$ cat src/rtl/mem_access_unit.sv
// mem_access_unit: multicycle load/store engine between the control FSM and a
// handshaked, word-organised data memory. It accepts one request per start
// strobe, drives a word-aligned access with byte enables and lane-replicated
// store data, waits for mem_ready, then pulses done with extended load data.
//
// Optional build macro MEM_MISALIGN_TRAP_EN: misaligned word/halfword accesses
// skip the memory and complete at once with err=1. When it is undefined, err is
// tied low and the offending low address bits are ignored.
module mem_access_unit #(
    parameter int unsigned AW = 32,
    parameter int unsigned DW = 32
) (
    input  logic          clk,
    input  logic          reset,
    input  logic          start,
    input  logic [1:0]    memwrite,
    input  logic [1:0]    ltype,
    input  logic          lsigned,
    input  logic [AW-1:0] addr,
    input  logic [DW-1:0] wdata,
    output logic [DW-1:0] rdata,
    output logic          done,
    output logic          busy,
    output logic          err,
    output logic          mem_req,
    output logic          mem_we,
    output logic [3:0]    mem_be,
    output logic [AW-1:0] mem_addr,
    output logic [DW-1:0] mem_wdata,
    input  logic [DW-1:0] mem_rdata,
    input  logic          mem_ready
);

    typedef enum logic [1:0] {StIdle, StReq, StResp} state_t;
    typedef enum logic [1:0] {SzWord, SzHalf, SzByte} size_t;

    state_t          state_q, state_d;
    size_t           sz_n;
    size_t           lsz_q;
    logic            lsigned_q;
    logic [1:0]      off_q;
    logic            load_q;
    logic            mem_we_q;
    logic [3:0]      mem_be_q, be_n;
    logic [AW-1:0]   mem_addr_q;
    logic [DW-1:0]   mem_wdata_q, wdata_n;
    logic [DW-1:0]   rdata_q, load_ext;
    logic            trap_n;
`ifdef MEM_MISALIGN_TRAP_EN
    logic            err_q;
`endif

    // Decode the incoming request: access size, byte enables, store data lanes.
    always_comb begin
        sz_n    = SzWord;
        be_n    = 4'b1111;
        wdata_n = wdata;
        trap_n  = 1'b0;
        if (memwrite == 2'b00) begin
            unique case (ltype)
                2'b01:   sz_n = SzHalf;
                2'b10:   sz_n = SzByte;
                default: sz_n = SzWord;  // 11 reserved, treated as word
            endcase
        end else begin
            unique case (memwrite)
                2'b10:   sz_n = SzHalf;
                2'b11:   sz_n = SzByte;
                default: sz_n = SzWord;
            endcase
            unique case (sz_n)
                SzHalf: begin
                    be_n    = addr[1] ? 4'b1100 : 4'b0011;
                    wdata_n = {2{wdata[15:0]}};
                end
                SzByte: begin
                    be_n    = 4'b0001 << addr[1:0];
                    wdata_n = {4{wdata[7:0]}};
                end
                default: begin
                    be_n    = 4'b1111;
                    wdata_n = wdata;
                end
            endcase
        end
`ifdef MEM_MISALIGN_TRAP_EN
        trap_n = ((sz_n == SzWord) && (addr[1:0] != 2'b00)) ||
                 ((sz_n == SzHalf) && addr[0]);
`endif
    end

    // Select the addressed lane of the returned word and extend it.
    always_comb begin
        load_ext = mem_rdata;
        unique case (lsz_q)
            SzHalf: begin
                load_ext = off_q[1] ? {{16{lsigned_q & mem_rdata[31]}}, mem_rdata[31:16]}
                                    : {{16{lsigned_q & mem_rdata[15]}}, mem_rdata[15:0]};
            end
            SzByte: begin
                unique case (off_q)
                    2'b00:   load_ext = {{24{lsigned_q & mem_rdata[7]}},  mem_rdata[7:0]};
                    2'b01:   load_ext = {{24{lsigned_q & mem_rdata[15]}}, mem_rdata[15:8]};
                    2'b10:   load_ext = {{24{lsigned_q & mem_rdata[23]}}, mem_rdata[23:16]};
                    default: load_ext = {{24{lsigned_q & mem_rdata[31]}}, mem_rdata[31:24]};
                endcase
            end
            default: load_ext = mem_rdata;
        endcase
    end

    // Next-state logic for the IDLE -> REQ -> RESP handshake.
    always_comb begin
        state_d = state_q;
        unique case (state_q)
            StIdle: begin
                if (start) begin
                    state_d = trap_n ? StResp : StReq;
                end
            end
            StReq: begin
                if (mem_ready) begin
                    state_d = StResp;
                end
            end
            StResp:  state_d = StIdle;
            default: state_d = StIdle;
        endcase
    end

    // State and request registers; request fields only load when a start is accepted.
    always_ff @(posedge clk) begin
        if (reset) begin
            state_q     <= StIdle;
            lsz_q       <= SzWord;
            lsigned_q   <= 1'b0;
            off_q       <= 2'b00;
            load_q      <= 1'b0;
            mem_we_q    <= 1'b0;
            mem_be_q    <= 4'b0000;
            mem_addr_q  <= '0;
            mem_wdata_q <= '0;
            rdata_q     <= '0;
`ifdef MEM_MISALIGN_TRAP_EN
            err_q       <= 1'b0;
`endif
        end else begin
            state_q <= state_d;
            if ((state_q == StIdle) && start) begin
                lsz_q       <= sz_n;
                lsigned_q   <= lsigned;
                off_q       <= addr[1:0];
                load_q      <= (memwrite == 2'b00);
                mem_we_q    <= (memwrite != 2'b00);
                mem_be_q    <= be_n;
                mem_addr_q  <= {addr[AW-1:2], 2'b00};
                mem_wdata_q <= wdata_n;
`ifdef MEM_MISALIGN_TRAP_EN
                err_q       <= trap_n;
`endif
            end
            if ((state_q == StReq) && mem_ready && load_q) begin
                rdata_q <= load_ext;
            end
        end
    end

    assign mem_req   = (state_q == StReq);
    assign busy      = (state_q == StReq);
    assign done      = (state_q == StResp);
    assign mem_we    = mem_we_q;
    assign mem_be    = mem_be_q;
    assign mem_addr  = mem_addr_q;
    assign mem_wdata = mem_wdata_q;
    assign rdata     = rdata_q;
`ifdef MEM_MISALIGN_TRAP_EN
    assign err       = done & err_q;
`else
    assign err       = 1'b0;
`endif

endmodule

$ cat config.mk
export PLATFORM = ihp-sg13g2
export DESIGN_NAME = mem_access_unit
export DESIGN_NICKNAME = d
export VERILOG_FILES = /design/src/rtl/mem_access_unit.sv
export SDC_FILE = /design/constraint.sdc
export NUM_CORES = 1
export LEC_CHECK = 0
export ABC_AREA = 1
export BUFFER_PORTS_ARGS = -buffer_cell sg13g2_buf_2
export CAP_MARGIN = 20
export CORE_AREA = 25 25 164 194
export DETAILED_ROUTE_END_ITERATION = 16
export DIE_AREA = 0 0 189 219
export GPL_TIMING_DRIVEN = 1
export PLACE_DENSITY = 0.82
export SYNTH_ARGS = -nofsm -noshare
export SYNTH_HDL_FRONTEND = slang
export SYNTH_SLANG_ARGS = --single-unit
$ cat constraint.sdc
create_clock -name clk -period 1.12 [get_ports clk]
set_input_delay 0.224 -clock clk [delete_from_list [all_inputs] [get_ports clk]]
set_output_delay 0.224 -clock clk [all_outputs]
set_load 0.1 [all_outputs]
$ cat ihp-sg13g2_excerpts/config.mk
# From ihp-sg13g2/config.mk (excerpt)
# A value set with ?= is a default, which the design's own settings replace.
export DONT_USE_CELLS += \
sg13g2_lgcp_1 \
sg13g2_sighold \
sg13g2_slgcp_1 \
sg13g2_dfrbp_2
export IO_PLACER_V ?= Metal2
export IO_PLACER_H ?= Metal3
export CORE_MARGIN ?= 17.5
export PLACE_DENSITY ?= 0.65
export MIN_ROUTING_LAYER    ?= Metal2
export MAX_ROUTING_LAYER    ?= Metal5
$ cat ihp-sg13g2_excerpts/tech.lef
# From ihp-sg13g2/lef/sg13g2_tech.lef (excerpt)
LAYER Metal1
  TYPE ROUTING ;
  DIRECTION HORIZONTAL ;
  PITCH 0.42 ;
  WIDTH 0.16 ;
END Metal1
LAYER Metal2
  TYPE ROUTING ;
  DIRECTION VERTICAL ;
  PITCH 0.48 ;
  WIDTH 0.20 ;
END Metal2
LAYER Metal3
  TYPE ROUTING ;
  DIRECTION HORIZONTAL ;
  PITCH 0.42 ;
  WIDTH 0.20 ;
END Metal3
LAYER Metal4
  TYPE ROUTING ;
  DIRECTION VERTICAL ;
  PITCH 0.48 ;
  WIDTH 0.20 ;
END Metal4
LAYER Metal5
  TYPE ROUTING ;
  DIRECTION HORIZONTAL ;
  PITCH 0.42 ;
  WIDTH 0.20 ;
END Metal5
# From ihp-sg13g2/lef/sg13g2_stdcell.lef (excerpt)
SITE CoreSite
  CLASS CORE ;
  SIZE 0.48 BY 3.78 ;
END CoreSite
$ cat ihp-sg13g2_excerpts/setRC.tcl
# From ihp-sg13g2/setRC.tcl (excerpt)
# Resistance in kohm and capacitance in pF, per um of wire. Final timing uses extracted values instead.
set_layer_rc -layer Metal2 -resistance 2.53519E-03 -capacitance 1.69121E-04
set_layer_rc -layer Metal3 -resistance 1.54329E-03 -capacitance 1.82832E-04
set_layer_rc -layer Metal4 -resistance 6.31424E-04 -capacitance 1.66454E-04
set_layer_rc -layer Metal5 -resistance 6.84051E-04 -capacitance 8.57431E-05
set_wire_rc -signal -resistance 2.07259E-03 -capacitance 1.73072E-04
set_wire_rc -clock -resistance 2.48603E-03 -capacitance 1.44812E-04
$ cat ihp-sg13g2_excerpts/cells.lib
/* Parts of the Liberty data used for synthesis and timing (excerpt, values as in the source).
   Cells: for some kinds of gate, the type with the most instances after synthesis of run 1. It also
   covers part of the worst setup path after layout of run 1. Delay tables are given for some arcs
   of that path, cut to the rows and columns near its slews and loads. The other tables are samples,
   cut to their first index points. Other cells, attributes and tables are omitted. */
/* ihp-sg13g2/lib/sg13g2_stdcell_typ_1p20V_25C.lib */
library (sg13g2_stdcell_typ_1p20V_25C) {
  delay_model : table_lookup;
  capacitive_load_unit (1,pf);
  leakage_power_unit : "1pW";
  time_unit : "1ns";
  voltage_unit : "1V";
  input_threshold_pct_fall : 50;
  input_threshold_pct_rise : 50;
  nom_temperature : 25;
  nom_voltage : 1.2;
  output_threshold_pct_fall : 50;
  output_threshold_pct_rise : 50;
  slew_lower_threshold_pct_fall : 20;
  slew_lower_threshold_pct_rise : 20;
  slew_upper_threshold_pct_fall : 80;
  slew_upper_threshold_pct_rise : 80;
  operating_conditions (sg13g2_stdcell_typ_1p20V_25C) {
    process : 1;
    temperature : 25;
    voltage : 1.2;
  }
  lu_table_template (TIMING_DELAY_7x7ds1) {
    variable_1 : input_net_transition;
    variable_2 : total_output_net_capacitance;
  }
  power_lut_template (passive_POWER_7x1ds1) {
    variable_1 : input_transition_time;
  }
  cell (sg13g2_a21oi_1) {
    area : 9.072;
    cell_leakage_power : 114.477;
    pin (Y) {
      direction : "output";
      function : "!((A1*A2)+B1)";
      timing () {
        related_pin : "A1";
        timing_sense : negative_unate;
        timing_type : combinational;
        cell_fall (TIMING_DELAY_7x7ds1) {
          index_1 ("0.0186, 0.0966");
          index_2 ("0.001, 0.0234, 0.039");
          values ( \
            "0.0394872, 0.134277, 0.198303", \
            "0.0686326, 0.176287, 0.240891" \
          );
        }
      }
    }
    pin (A1) {
      direction : "input";
      capacitance : 0.00301392;
    }
    pin (A2) {
      direction : "input";
      capacitance : 0.00304949;
    }
    pin (B1) {
      direction : "input";
      capacitance : 0.00287829;
    }
  }
  cell (sg13g2_dfrbpq_1) {
    area : 48.9888;
    cell_leakage_power : 510.516;
    pin (Q) {
      direction : "output";
      function : "IQ";
    }
    pin (CLK) {
      direction : "input";
      capacitance : 0.00276968;
      internal_power () {
        rise_power (passive_POWER_7x1ds1) {
          index_1 ("0.0186, 0.0966");
          values ( \
            "0.0110468, 0.0106605" \
          );
        }
      }
    }
    pin (D) {
      direction : "input";
      capacitance : 0.00141962;
    }
    pin (RESET_B) {
      direction : "input";
      capacitance : 0.00508666;
    }
    ff (IQ,IQN) {
      clear : "RESET_B'";
      clocked_on : "CLK";
      next_state : "D";
    }
  }
  cell (sg13g2_dfrbpq_2) {
    area : 50.8032;
    pin (Q) {
      direction : "output";
      function : "IQ";
      timing () {
        related_pin : "CLK";
        timing_sense : non_unate;
        timing_type : rising_edge;
        cell_rise (TIMING_DELAY_7x7ds1) {
          index_1 ("0.0186, 0.0966");
          index_2 ("0.001, 0.0468");
          values ( \
            "0.167479, 0.239245", \
            "0.205028, 0.276785" \
          );
        }
      }
    }
    pin (CLK) {
      direction : "input";
      capacitance : 0.00277906;
    }
    pin (D) {
      direction : "input";
      capacitance : 0.00142328;
    }
    pin (RESET_B) {
      direction : "input";
      capacitance : 0.00513072;
    }
    ff (IQ,IQN) {
      clear : "RESET_B'";
      clocked_on : "CLK";
      next_state : "D";
    }
  }
  cell (sg13g2_inv_1) {
    area : 5.4432;
    cell_leakage_power : 63.0032;
    pin (Y) {
      direction : "output";
      function : "!(A)";
    }
    pin (A) {
      direction : "input";
      capacitance : 0.00286745;
    }
  }
  cell (sg13g2_inv_2) {
    area : 7.2576;
    pin (Y) {
      direction : "output";
      function : "!(A)";
      timing () {
        related_pin : "A";
        timing_sense : negative_unate;
        timing_type : combinational;
        cell_rise (TIMING_DELAY_7x7ds1) {
          index_1 ("0.0186, 0.0966, 0.174");
          index_2 ("0.001, 0.0468, 0.078");
          values ( \
            "0.0178818, 0.0843021, 0.127549", \
            "0.0336635, 0.126716, 0.171697", \
            "0.0413265, 0.160105, 0.210484" \
          );
        }
      }
    }
    pin (A) {
      direction : "input";
      capacitance : 0.00567488;
    }
  }
  cell (sg13g2_nand2_1) {
    area : 7.2576;
    cell_leakage_power : 81.2456;
    pin (Y) {
      direction : "output";
      function : "!(A*B)";
    }
    pin (A) {
      direction : "input";
      capacitance : 0.00288593;
    }
    pin (B) {
      direction : "input";
      capacitance : 0.00297812;
    }
  }
  cell (sg13g2_nand2_2) {
    area : 10.8864;
    pin (Y) {
      direction : "output";
      function : "!(A*B)";
      timing () {
        related_pin : "B";
        timing_sense : negative_unate;
        timing_type : combinational;
        cell_fall (TIMING_DELAY_7x7ds1) {
          index_1 ("0.0186, 0.0966");
          index_2 ("0.001, 0.0468");
          values ( \
            "0.0335398, 0.133185", \
            "0.0573555, 0.170153" \
          );
        }
      }
    }
    pin (A) {
      direction : "input";
      capacitance : 0.00559162;
    }
    pin (B) {
      direction : "input";
      capacitance : 0.00571313;
    }
  }
  cell (sg13g2_nor2_2) {
    area : 10.8864;
    pin (Y) {
      direction : "output";
      function : "!(A+B)";
      timing () {
        related_pin : "B";
        timing_sense : negative_unate;
        timing_type : combinational;
        cell_fall (TIMING_DELAY_7x7ds1) {
          index_1 ("0.0966, 0.174");
          index_2 ("0.001, 0.0234, 0.039");
          values ( \
            "0.0386333, 0.0870498, 0.10944", \
            "0.0485818, 0.112864, 0.141504" \
          );
        }
      }
    }
    pin (A) {
      direction : "input";
      capacitance : 0.00580332;
    }
    pin (B) {
      direction : "input";
      capacitance : 0.00560432;
    }
  }
  cell (sg13g2_o21ai_1) {
    area : 9.072;
    cell_leakage_power : 126.64;
    pin (Y) {
      direction : "output";
      function : "!((A1+A2)*B1)";
    }
    pin (A1) {
      direction : "input";
      capacitance : 0.00337155;
    }
    pin (A2) {
      direction : "input";
      capacitance : 0.0033406;
    }
    pin (B1) {
      direction : "input";
      capacitance : 0.00320963;
    }
  }
}
# The excerpt's cells in the synthesized netlist of run 1

Instances and area:

| cell type        | count | area (sq um) |
|---|---|---|
| dfrbpq_1         | 107   | 5241.8 |
| a21oi_1          | 106   | 961.6 |
| o21ai_1          | 104   | 943.5 |
| inv_1            | 95    | 517.1 |
| nand2_1          | 53    | 384.7 |
| nand2_2          | 6     | 65.3 |
| nor2_2           | 6     | 65.3 |
| inv_2            | 5     | 36.3 |
| other types (21) | 180   | 1953.5 |
| total            | 662   | 10169.1 |

# Slew, load and delay along the final worst setup path of run 1

Loads are pin plus wire capacitance. Wire resistance can move a delay away from a plain table lookup.

Kind: reg2reg
Launch clock arrival: 0.2937 ns

Arc by arc:

| cell type | pins   | edges      | input wire delay (ns) | input slew (ns) | fanout | load (pF) | cell delay (ns) |
|---|---|---|---|---|---|---|---|
| dfrbpq_2  | CLK->Q | rise->rise | 0.0000                | 0.0306          | 4      | 0.0260    | 0.2122 |
| nand2_2   | B->Y   | rise->fall | 0.0005                | 0.0643          | 3      | 0.0175    | 0.0861 |
| nor2_2    | A->Y   | fall->rise | 0.0001                | 0.0650          | 6      | 0.0287    | 0.1399 |
| nor2_2    | B->Y   | rise->fall | 0.0004                | 0.1332          | 5      | 0.0236    | 0.0994 |
| inv_2     | A->Y   | fall->rise | 0.0003                | 0.0718          | 7      | 0.0301    | 0.0820 |
| buf_2     | A->X   | rise->rise | 0.0002                | 0.0760          | 3      | 0.0110    | 0.0992 |
| nor2_1    | B->Y   | rise->fall | 0.0001                | 0.0354          | 1      | 0.0073    | 0.0427 |
| nor3_2    | B->Y   | fall->rise | 0.0000                | 0.0407          | 1      | 0.0060    | 0.0941 |
| a21oi_1   | A1->Y  | rise->fall | 0.0001                | 0.0762          | 1      | 0.0050    | 0.0798 |

Arrival time: 1.2309 ns
Required time: 1.2905 ns
Path slack: 0.0596 ns

==> results of run 1 <==
[worst max-delay path by stage]
stage,startpoint,endpoint,slack (ns),depth (start not counted)
after detailed placement,mem_ready,rdata[4],-0.03,8
after global placement,mem_ready,rdata[13],-0.004,8
after global routing,state_q[0],rdata[21],-0.005,8
after CTS,state_q[1],busy,-0.02,5
final,lsz_q[0],rdata[4],0.06,8
after floorplan,off_q[1],rdata[19],0.03,8
[cells in the final DEF, fill, tap and decap left out]
cell	n
buf_1	60
nor2_1	38
inv_2	4
nor2b_2	10
nand2b_1	1
nor2b_1	8
buf_2	226
a22oi_1	17
buf_4	8
nand2_1	52
inv_1	99
dfrbpq_2	3
nand4_1	2
nor2_2	6
inv_4	5
nand2_2	7
a21oi_2	10
nand3_1	4
a221oi_1	2
dfrbpq_1	104
inv_8	1
a21oi_1	106
o21ai_1	104
buf_16	17
and3_1	2
nor3_1	13
buf_8	7
tielo	3
tiehi	107
nor3_2	21
[cell usage after synthesis (13+ instances only)]
cell	number
a21oi_1	106
a22oi_1	17
buf_1	24
buf_2	15
dfrbpq_1	107
inv_1	95
nand2_1	53
nor2_1	38
nor3_1	13
nor3_2	21
o21ai_1	104
[sequential cells by signal, indices dropped and copies added, names as in the netlist]
register and flops:
lsigned_q 1, load_q 1, mem_wdata 32, off_q 2, mem_addr 30, mem_be 4
mem_we 1, state_q 2, lsz_q 2, rdata 32
[logic make-up after synthesis]
| family | Yosys count | synth area share |
|---|---|---|
| AOI/OAI and AO/OA | 239 | 0.223 |
| and+or+nand+nor | 164 | 0.152 |
| buffers and inverters | 150 | 0.109 |
| DFF | 107 | 0.515 |
| other | 2 | 0.00143 |
[stage by stage]
stage	std cells	total power (W)	setup TNS (ns)
3_3_place_gp	1024	0.00735	-0.00709
4_1_cts	1046	0.0107	-0.0409
6_report	1047	0.0106	0
5_1_grt	1047	0.0110	-0.0130
3_5_place_dp	1024	0.00738	-0.0941
2_1_floorplan	770	0.00687	0
[power by group through the flow]
stage	sequential (W)	clock [W]	combinational (W)
final	0.00555	0.00326	0.00182
after global routing	0.00557	0.00346	0.00193
after CTS	0.00555	0.00333	0.00179
after detailed placement	0.00560	0	0.00179
after global placement	0.00559	0	0.00176
after floorplan	0.00633	0	0.000540
[routing by layer]
layer / GRT usage / share of wire
Metal3: 0.128 / 0.42
Metal5: 0 / 0
Metal2: 0.224 / 0.53
Metal4: 0.00247 / 0.046
[tightest hold or removal path, stage by stage]
cell and delay (ns):
buf_2 0.06, nand2_1 0.04, a21oi_1 0.05
[layout make-up]
type                    count  area [um^2]
inverters                 104          613
repair buffers            301         2790
flip-flops and latches    107         5250
clock buffers              17          749
clock inverters             5         27.2
tie cells                 110          798
fillers                  1307         8960
multi-input cells         403         3810
[timing repair]
| action | in CTS | in global routing |
|---|---|---|
| setup endpoints to repair | 3 | 40 |
| setup buffers | 0 | 1 |
| resized for setup | 3 | 21 |
| pin swaps | 0 | 4 |
==> summary.md, run 1 <==
| Metric | Value |
|---|---|
| Outcome | `complete, but fails checks` |
| Failing checks | `fanout limit` |
| Critical path, cell by cell | `nand2_2 > nor2_2 > nor2_2 > inv_2 > buf_2 > nor2_1 > nor3_2 > a21oi_1` |
| Ports | `210` |
| Placed Area | `0.0132 mm^2` |
| Routed length on Metal3 | `11.3 mm` |
| Detail Route Antenna Nets | `0` |
| Most frequent CP cell | `nor2_2` |
| HP Start | `wdata[19]` |
| Std cell rows | `44` |
| DR WL Metal4 | `1.24 mm` |
| Metal2 wire length | `14.4 mm` |
| Port buffer count | `206` |
| Drt wl/cell | `25.7 um` |
| Final hold vios | `0` |
| PnR worst setup slack | `0.0596 ns` |
| Clock root buffer | `buf_8` |
| Reg clk slew, reported paths | `0.03 ns` |
| Sequential share of power | `0.522` |
| H-tree lvl count | `4` |
| DRT iter0 DRCs | `374` |
| Crit path arrival time | `1.23 ns` |
| Starting density of the core | `0.442` |
| Die height | `219 um` |
| Yosys top cell area share | `0.515` |
| Slew HR | `0.906` |
| Min-Delay Path Depth | `3` |
| Finished Core Util | `0.610` |
| Sw Pwr | `0.00256 W` |
| Initial antenna violation count | `0` |
| Vias in the first global route | `5599` |
| Synthesized netlist cell count | `662` |
| Placer Congestion | `0.585` |
| # Taps | `0` |
| Aggregate global-route resource usage | `0.0857` |
| Combinational power share | `0.171` |
| Hold_ws | `0.109 ns` |
| Via Count | `5616` |
| Global-route wire length before repair | `39.7 mm` |
| N_diodes | `0` |
| # setup viols final | `0` |
| Period utilization | `0.947` |
| Syn Std Cell Area | `0.0102 mm^2` |
| #FFs+latches synth | `107` |
| P_leak | `632 nW` |
| CTS tree | `built` |
| Cell Pwr Density | `757 mW/mm^2` |
| Synth warn | `1` |
| Worst Setup End Kind | `register` |
| Min Tclk post-route | `1.06 ns` |
| Internal | `0.00807 W` |
| CP Data Required Time | `1.29 ns` |
| Crit Path Category | `reg2reg` |
| Final HPWL DP | `22.7 mm` |
| Core ar. | `0.0230 mm^2` |
| Seq/Total Area, Yosys | `0.515` |
| Drt pass-1 iters | `4` |
| Final instance area | `0.0140 mm^2` |
| Yosys top cell by area | `dfrbpq_1` |
| Sink Count | `107` |
| Hold-fix buffers, CTS | `0` |
| Die X | `189 um` |
| RR Startpoint | `lsz_q[0]` |
| FMAX | `943 MHz` |
| Clock group share of total power | `0.307` |
| VDD IR max | `6.02 mV` |
| Worst r2r path cells | `8` |
| Dominant cells by area after synthesis | `dfrbpq_1 52%, a21oi_1 9.5%, o21ai_1 9.3%` |
| Worst setup SP type | `register` |
| Drc violations | `0` |
| CTS buffer count | `17` |
| Synth-to-layout area growth | `38.0%` |
| Layout Skew | `0.00427 ns` |
| Skew-Pair Late Insertion Delay | `0.30 ns` |
| RR Endpoint | `rdata[4]` |
| Commonest register cell after synthesis | `dfrbpq_1` |
| Worst Path Max Fanout | `7` |
| Netlist cell types | `29` |
| Max-Cap Viols | `0` |
| Pin count of the biggest net entering global routing | `17` |
| Total gr overflow | `0` |
| Pre-CTS setup slack | `-0.0260 ns` |
| Slew Limit Fails | `0` |
| Die area | `0.0414 mm^2` |
| Final wirelength | `26.9 mm` |
| Worst path buffer plus inverter count | `2` |
| Net count, final | `1149` |
| RSZ-0062 raised after global routing | `yes` |
| Worst Tran Pin Value | `0.235 ns` |
| Avg Cell Area, Syn | `15.4 um^2` |
| Clk buf depth | `2` |
| Sw frac | `0.241` |
| Fraction of layout cells with a size suffix above 1 | `0.310` |
| Via-per-instance ratio | `5.36` |
| HP Class | `in2reg` |
| Worst Hold Endpoint | `mem_wdata[19]` |
| CP peak stage delay | `0.21 ns` |
| R2r setup slk | `0.06 ns` |
| Pins over their fanout limit | `1` |
| Family with the most delay on the worst path | `simple AND/OR/NAND/NOR gates` |
| Slowest-stage cell, CP | `dfrbpq_2` |
Power figures use the tool's default switching activity.
==> inputs of run 2 (changes only) <==
Settings changed: CORE_AREA 25 25 164 194 to 25 25 211 250, CTS_BUF_LIST set to sg13g2_buf_2, DIE_AREA 0 0 189 219 to 0 0 236 275, PLACE_DENSITY 0.82 to 0.53.
==> summary.md, run 2 (synthesized netlist as in run 1, its figures left out) <==
| Metric | Value |
|---|---|
| Outcome | `complete, but fails checks` |
| Failing checks | `fanout limit` |
| Placer Congestion | `0.557` |
| Min Tclk post-route | `1.11 ns` |
| Drt wl/cell | `27.6 um` |
| Worst setup SP type | `register` |
| Pre-CTS setup slack | `-0.0396 ns` |
| Std cell rows | `59` |
| Layout Skew | `0.0120 ns` |
| Fraction of layout cells with a size suffix above 1 | `0.339` |
| Global-route wire length before repair | `42.4 mm` |
| Clk buf depth | `2` |
| Core ar. | `0.0413 mm^2` |
| CTS tree | `built` |
| Ports | `210` |
| Max-Cap Viols | `0` |
| Via-per-instance ratio | `5.19` |
| Worst r2r path cells | `10` |
| Cell Pwr Density | `557 mW/mm^2` |
| Final wirelength | `30.8 mm` |
| Slew HR | `0.889` |
| RSZ-0062 raised after global routing | `yes` |
| R2r setup slk | `0.006 ns` |
| N_diodes | `0` |
| Final hold vios | `0` |
| VDD IR max | `6.94 mV` |
| CTS buffer count | `17` |
| Worst Hold Endpoint | `mem_wdata[25]` |
| Drt pass-1 iters | `4` |
| Vias in the first global route | `5678` |
| Die area | `0.0649 mm^2` |
| Net count, final | `1219` |
| Initial antenna violation count | `0` |
| Reg clk slew, reported paths | `0.09 ns` |
| Clock root buffer | `buf_2` |
| Aggregate global-route resource usage | `0.0595` |
| Crit Path Category | `reg2reg` |
| # Taps | `0` |
| P_leak | `1700 nW` |
| HP Start | `wdata[25]` |
| Hold_ws | `0.0719 ns` |
| # setup viols final | `0` |
| Worst Tran Pin Value | `0.278 ns` |
| RR Endpoint | `mem_wdata[18]` |
| Period utilization | `0.994` |
| Die X | `236 um` |
| Starting density of the core | `0.246` |
| Sink Count | `107` |
| Worst Setup End Kind | `register` |
| Min-Delay Path Depth | `3` |
| H-tree lvl count | `4` |
| Critical path origin | `state_q[1]` |
| Drc violations | `0` |
| Final Power | `0.00889 W` |
| Synth-to-layout area growth | `56.8%` |
| Total gr overflow | `0` |
| Pin count of the biggest net entering global routing | `17` |
| Port buffer count | `206` |
| Die height | `275 um` |
| DRT iter0 DRCs | `339` |
| Commonest cells after routing, fill and taps aside | `140 x buf_2, 107 x tiehi, 104 x o21ai_1` |
| CP Data Required Time | `1.36 ns` |
| FMAX | `898 MHz` |
| Worst Path Max Fanout | `8` |
| Pins over their fanout limit | `1` |
| Via Count | `5798` |
| Final HPWL DP | `24.4 mm` |
| RR Startpoint | `state_q[1]` |
| PnR worst setup slack | `0.00623 ns` |
| Skew-Pair Late Insertion Delay | `0.37 ns` |
| Most common cell after layout, fill and taps aside | `buf_2` |
| HP Class | `in2reg` |
| Detail Route Antenna Nets | `0` |
| Crit path arrival time | `1.35 ns` |
| Slew Limit Fails | `0` |
-- run 2: worst max-delay path by stage --
stage                     to  slack, ns
2_1_floorplan      rdata[19]       0.03
3_3_place_gp        rdata[3]      -0.02
3_5_place_dp       rdata[27]      -0.04
4_1_cts              mem_req      -0.07
5_1_grt                 busy      -0.14
6_report       mem_wdata[18]      0.006
-- run 2: cell type report --
cell class	instances	area [um^2]
tie cells	110	798
repair buffers	371	5060
fillers	2658	25400
inverters	104	655
clock inverters	5	27.2
flip-flops and latches	107	5250
clock buffers	17	154
multi-input cells	403	4000
-- run 2: per-stage QoR --
stage	cells	instance area [um^2]	utilization	setup TNS, ns
4_1_cts	1064	13900	0.336	-0.153
3_3_place_gp	1017	13200	0.319	-0.0988
6_report	1117	15900	0.386	0
5_1_grt	1117	15900	0.386	-2.66
2_1_floorplan	770	11000	-	0
3_5_place_dp	1017	13200	0.319	-0.163
-- run 2: routing by layer --
layer / wire (um) / GRT usage / vias to the layer above / part of all wire
Metal2: 17300 / 0.151 / 2644 / 0.56
Metal1: - / - / 3052 / -
Metal5: 0 / 0 / - / 0
Metal4: 657 / 0.00152 / 0 / 0.021
Metal3: 12800 / 0.0917 / 102 / 0.42
-- run 2: report_power, final --
group          switching, W  internal [W]  total, W
Sequential        0.0000971       0.00539   0.00549
Clock              0.000867      0.000313   0.00118
Combinational       0.00144      0.000782   0.00222
Total               0.00240       0.00648   0.00889
-- run 2: repair_timing --
action | 4_1_cts | 5_1_grt
resized for setup | 16 | 203
setup endpoints to repair | 12 | 156
endpoints found under the hold margin | 22 | 32
setup buffers | 3 | 22
pin swaps | 0 | 43
hold buffers | 22 | 31
-- run 2: critical path, stage by stage, from the launching register on --
cell	delay [ns]
dfrbpq_1	0.20
inv_2	0.04
buf_1	0.07
nand3_1	0.09
buf_2	0.11
buf_8	0.09
buf_1	0.07
nor2_2	0.08
buf_8	0.10
nand2_2	0.06
a21oi_2	0.06
==> inputs of run 3 (changes only) <==
Settings changed: ABC_AREA 1 to not set, CORE_AREA 25 25 211 250 to 25 25 209 249, DIE_AREA 0 0 236 275 to 0 0 234 274, SETUP_SLACK_MARGIN set to 0.15.
==> summary.md, run 3 <==
| Metric | Value |
|---|---|
| Compound-gate portion of the synthesized area | `0.150` |
| Avg Cell Area, Syn | `16.4 um^2` |
| Worst Setup End Kind | `register` |
| Finished Core Util | `0.451` |
| Yosys top cell by area | `dfrbpq_1` |
| Pin count of the biggest net entering global routing | `17` |
| Drt pass-1 iters | `4` |
| R2r setup slk | `-0.008 ns` |
| Min-Delay Path Depth | `3` |
| Ports | `210` |
| Via-per-instance ratio | `5.17` |
| Slew HR | `0.926` |
| Commonest cells post-synth | `137 x nand2_1, 107 x dfrbpq_1, 64 x a21oi_1, 52 x a221oi_1` |
| Die X | `234 um` |
| Simple-Gate Fraction of Synth Area | `0.170` |
| Cell Pwr Density | `501 mW/mm^2` |
| Gr busiest metal | `Metal2` |
| Dominant cells by area after synthesis | `dfrbpq_1 52%, nand2_1 9.9%, a221oi_1 7.5%` |
| Worst Hold Endpoint | `mem_wdata[7]` |
| Final wirelength | `32.2 mm` |
| Fill cell count | `2378` |
| CTS buffer count | `17` |
| Initial antenna violation count | `0` |
| Mux contribution to synthesized area | `0.0781` |
| #FFs+latches synth | `107` |
| RR Endpoint | `rdata[19]` |
| Internal | `0.00681 W` |
| Worst Path Max Fanout | `8` |
| Final hold vios | `0` |
| Netlist cell types | `32` |
| Combinational power share | `0.260` |
| Via Count | `5825` |
| Count leader, synth | `nand2_1` |
| Die area | `0.0641 mm^2` |
| Aggregate global-route resource usage | `0.0620` |
| Outcome | `complete, but fails checks` |
| PnR worst setup slack | `-0.00844 ns` |
| Synthesized netlist cell count | `611` |
| N_diodes | `0` |
| HP Start | `wdata[7]` |
| Drt wl/cell | `28.6 um` |
| Detail Route Antenna Nets | `0` |
| Drc violations | `0` |
| Worst r2r path cells | `7` |
| HP Class | `in2reg` |
| Skew-Pair Late Insertion Delay | `0.37 ns` |
| Sequential share of power | `0.607` |
| Syn Std Cell Area | `0.0100 mm^2` |
| Slew Limit Fails | `0` |
| Pins over their fanout limit | `1` |
| Layout Skew | `0.0196 ns` |
| Total gr overflow | `0` |
| GR Metal4 Demand/Resource | `0.000935` |
| Min Tclk post-route | `1.13 ns` |
| Core ar. | `0.0402 mm^2` |
| Final Power | `0.00909 W` |
| Final TNS setup | `-0.0201 ns` |
| Seq/Total Area, Yosys | `0.523` |
| Reg clk slew, reported paths | `0.09 ns` |
| Vias in the first global route | `5835` |
| Sw frac | `0.250` |
| CP Data Required Time | `1.36 ns` |
| Sw Pwr | `0.00227 W` |
| FMAX | `886 MHz` |
| Net count, final | `1228` |
| Commonest register cell after synthesis | `dfrbpq_1` |
| RR Startpoint | `off_q[1]` |
| Largest family of logic cells by synthesized area | `simple AND/OR/NAND/NOR gates` |
| Worst setup SP type | `register` |
| Starting density of the core | `0.249` |
| Port buffer count | `206` |
| Period utilization | `1.01` |
| # setup viols final | `5` |
| Placer Congestion | `0.560` |
| H-tree lvl count | `4` |
| Synth-to-layout area growth | `81.0%` |
| VDD IR max | `4.15 mV` |
| Max-Cap Viols | `0` |
| Worst Tran Pin Value | `0.185 ns` |
| Failing checks | `fanout limit, setup timing` |
| GR Util Metal2 | `0.150` |
| DRT iter0 DRCs | `325` |
| Die height | `274 um` |
| Crit Path Category | `reg2reg` |
| GR Util Metal3 | `0.102` |
| Clock root buffer | `buf_2` |
| P_leak | `1570 nW` |
| Sink Count | `107` |
| RSZ-0062 raised after global routing | `yes` |
| Most common cell after layout, fill and taps aside | `buf_2` |
| Final HPWL DP | `24.7 mm` |
| Clk buf depth | `2` |
| Clock group share of total power | `0.133` |
| # Taps | `0` |
| Synth warn | `1` |
| Xor/xnor share of the synthesized area | `0` |
| Commonest cells after routing, fill and taps aside | `148 x buf_2, 136 x nand2_1, 124 x buf_1` |
| Global-route wire length before repair | `44.0 mm` |
| CTS tree | `built` |
| Crit path arrival time | `1.37 ns` |
| Std cell rows | `58` |
| Fraction of layout cells with a size suffix above 1 | `0.354` |
| Yosys top cell area share | `0.523` |
[run 3: cell count changes in the layout (fill, tap and decap cells not counted), moves of 37 or more]
cell and delta:
dfrbpq_1 -98, dfrbpq_2 +98, nand2_1 +91, o21ai_1 -87, buf_4 -81, buf_1 +64, a221oi_1 +50, buf_16 +49
inv_1 -44, mux2_1 +41, buf_8 +37
[run 3: cell type report]
| cell class | instances | area, um^2 | share of cell area |
|---|---|---|---|
| Sequential cell | 107 | 5430 | 0.299 |
| Tie cell | 110 | 798 | 0.0440 |
| Timing Repair Buffer | 444 | 7450 | 0.411 |
| Multi-Input combinational cell | 393 | 4000 | 0.221 |
| Inverter | 50 | 272 | 0.0150 |
| Clock buffer | 17 | 154 | 0.00851 |
| Clock inverter | 5 | 27.2 | 0.00150 |
[run 3: kinds of logic (layout without fill, tap and decap cells)]
family          Yosys count  count (layout)
simple gates            217             217
other cells               2             110
buf+inv                 109             516
compound gates          134             134
mux                      42              42
flops                   107             107
[run 3: power by group through the flow]
stage               Combinational (W)  Clock, W  Sequential, W
floorplan                    0.000542         0        0.00611
global placement              0.00170         0        0.00552
detailed placement            0.00171         0        0.00552
CTS                           0.00212   0.00131        0.00548
global route                  0.00251   0.00145        0.00551
finish                        0.00236   0.00121        0.00552
[run 3: worst max-delay path: stages (launching register included)]
cell	delay [ns]
dfrbpq_2	0.22
buf_2	0.08
mux2_1	0.17
and3_2	0.11
nor4_2	0.15
buf_2	0.14
buf_8	0.09
a221oi_1	0.06
[run 3: routing by layer]
metal,routed length [um],up-vias
Metal2,17300,2634
Metal5,0,-
Metal1,-,3068
Metal4,901,0
Metal3,14000,123
[run 3: worst max-delay path by stage]
| stage | to | from | slack (ns) |
|---|---|---|---|
| 6_report | rdata[19] | off_q[1] | -0.008 |
| 5_1_grt | busy | state_q[0] | -0.13 |
| 4_1_cts | busy | state_q[0] | -0.06 |
| 3_5_place_dp | rdata[1] | mem_ready | -0.11 |
| 3_3_place_gp | rdata[31] | mem_rdata[15] | -0.03 |
| 2_1_floorplan | rdata[19] | state_q[0] | -0.29 |
[run 3: metrics by stage]
step	cell area, um^2	cells	hold slack, ns	setup slack (ns)
global placement	13300	975	0.283	-0.0330
CTS	16300	1041	0.000293	-0.0644
detailed placement	13300	976	0.288	-0.111
global route	18100	1126	0.000236	-0.129
finish	18100	1126	0.0627	-0.00844
floorplan	10800	719	0.278	-0.288
[run 3: timing repair]
item	in CTS	in global routing
endpoints found under the setup margin	199	206
hold buffers	30	19
setup buffers	13	66
pin swaps	14	12
gates resized for setup	348	71
gates cloned	0	0
endpoints found under the hold margin	30	18
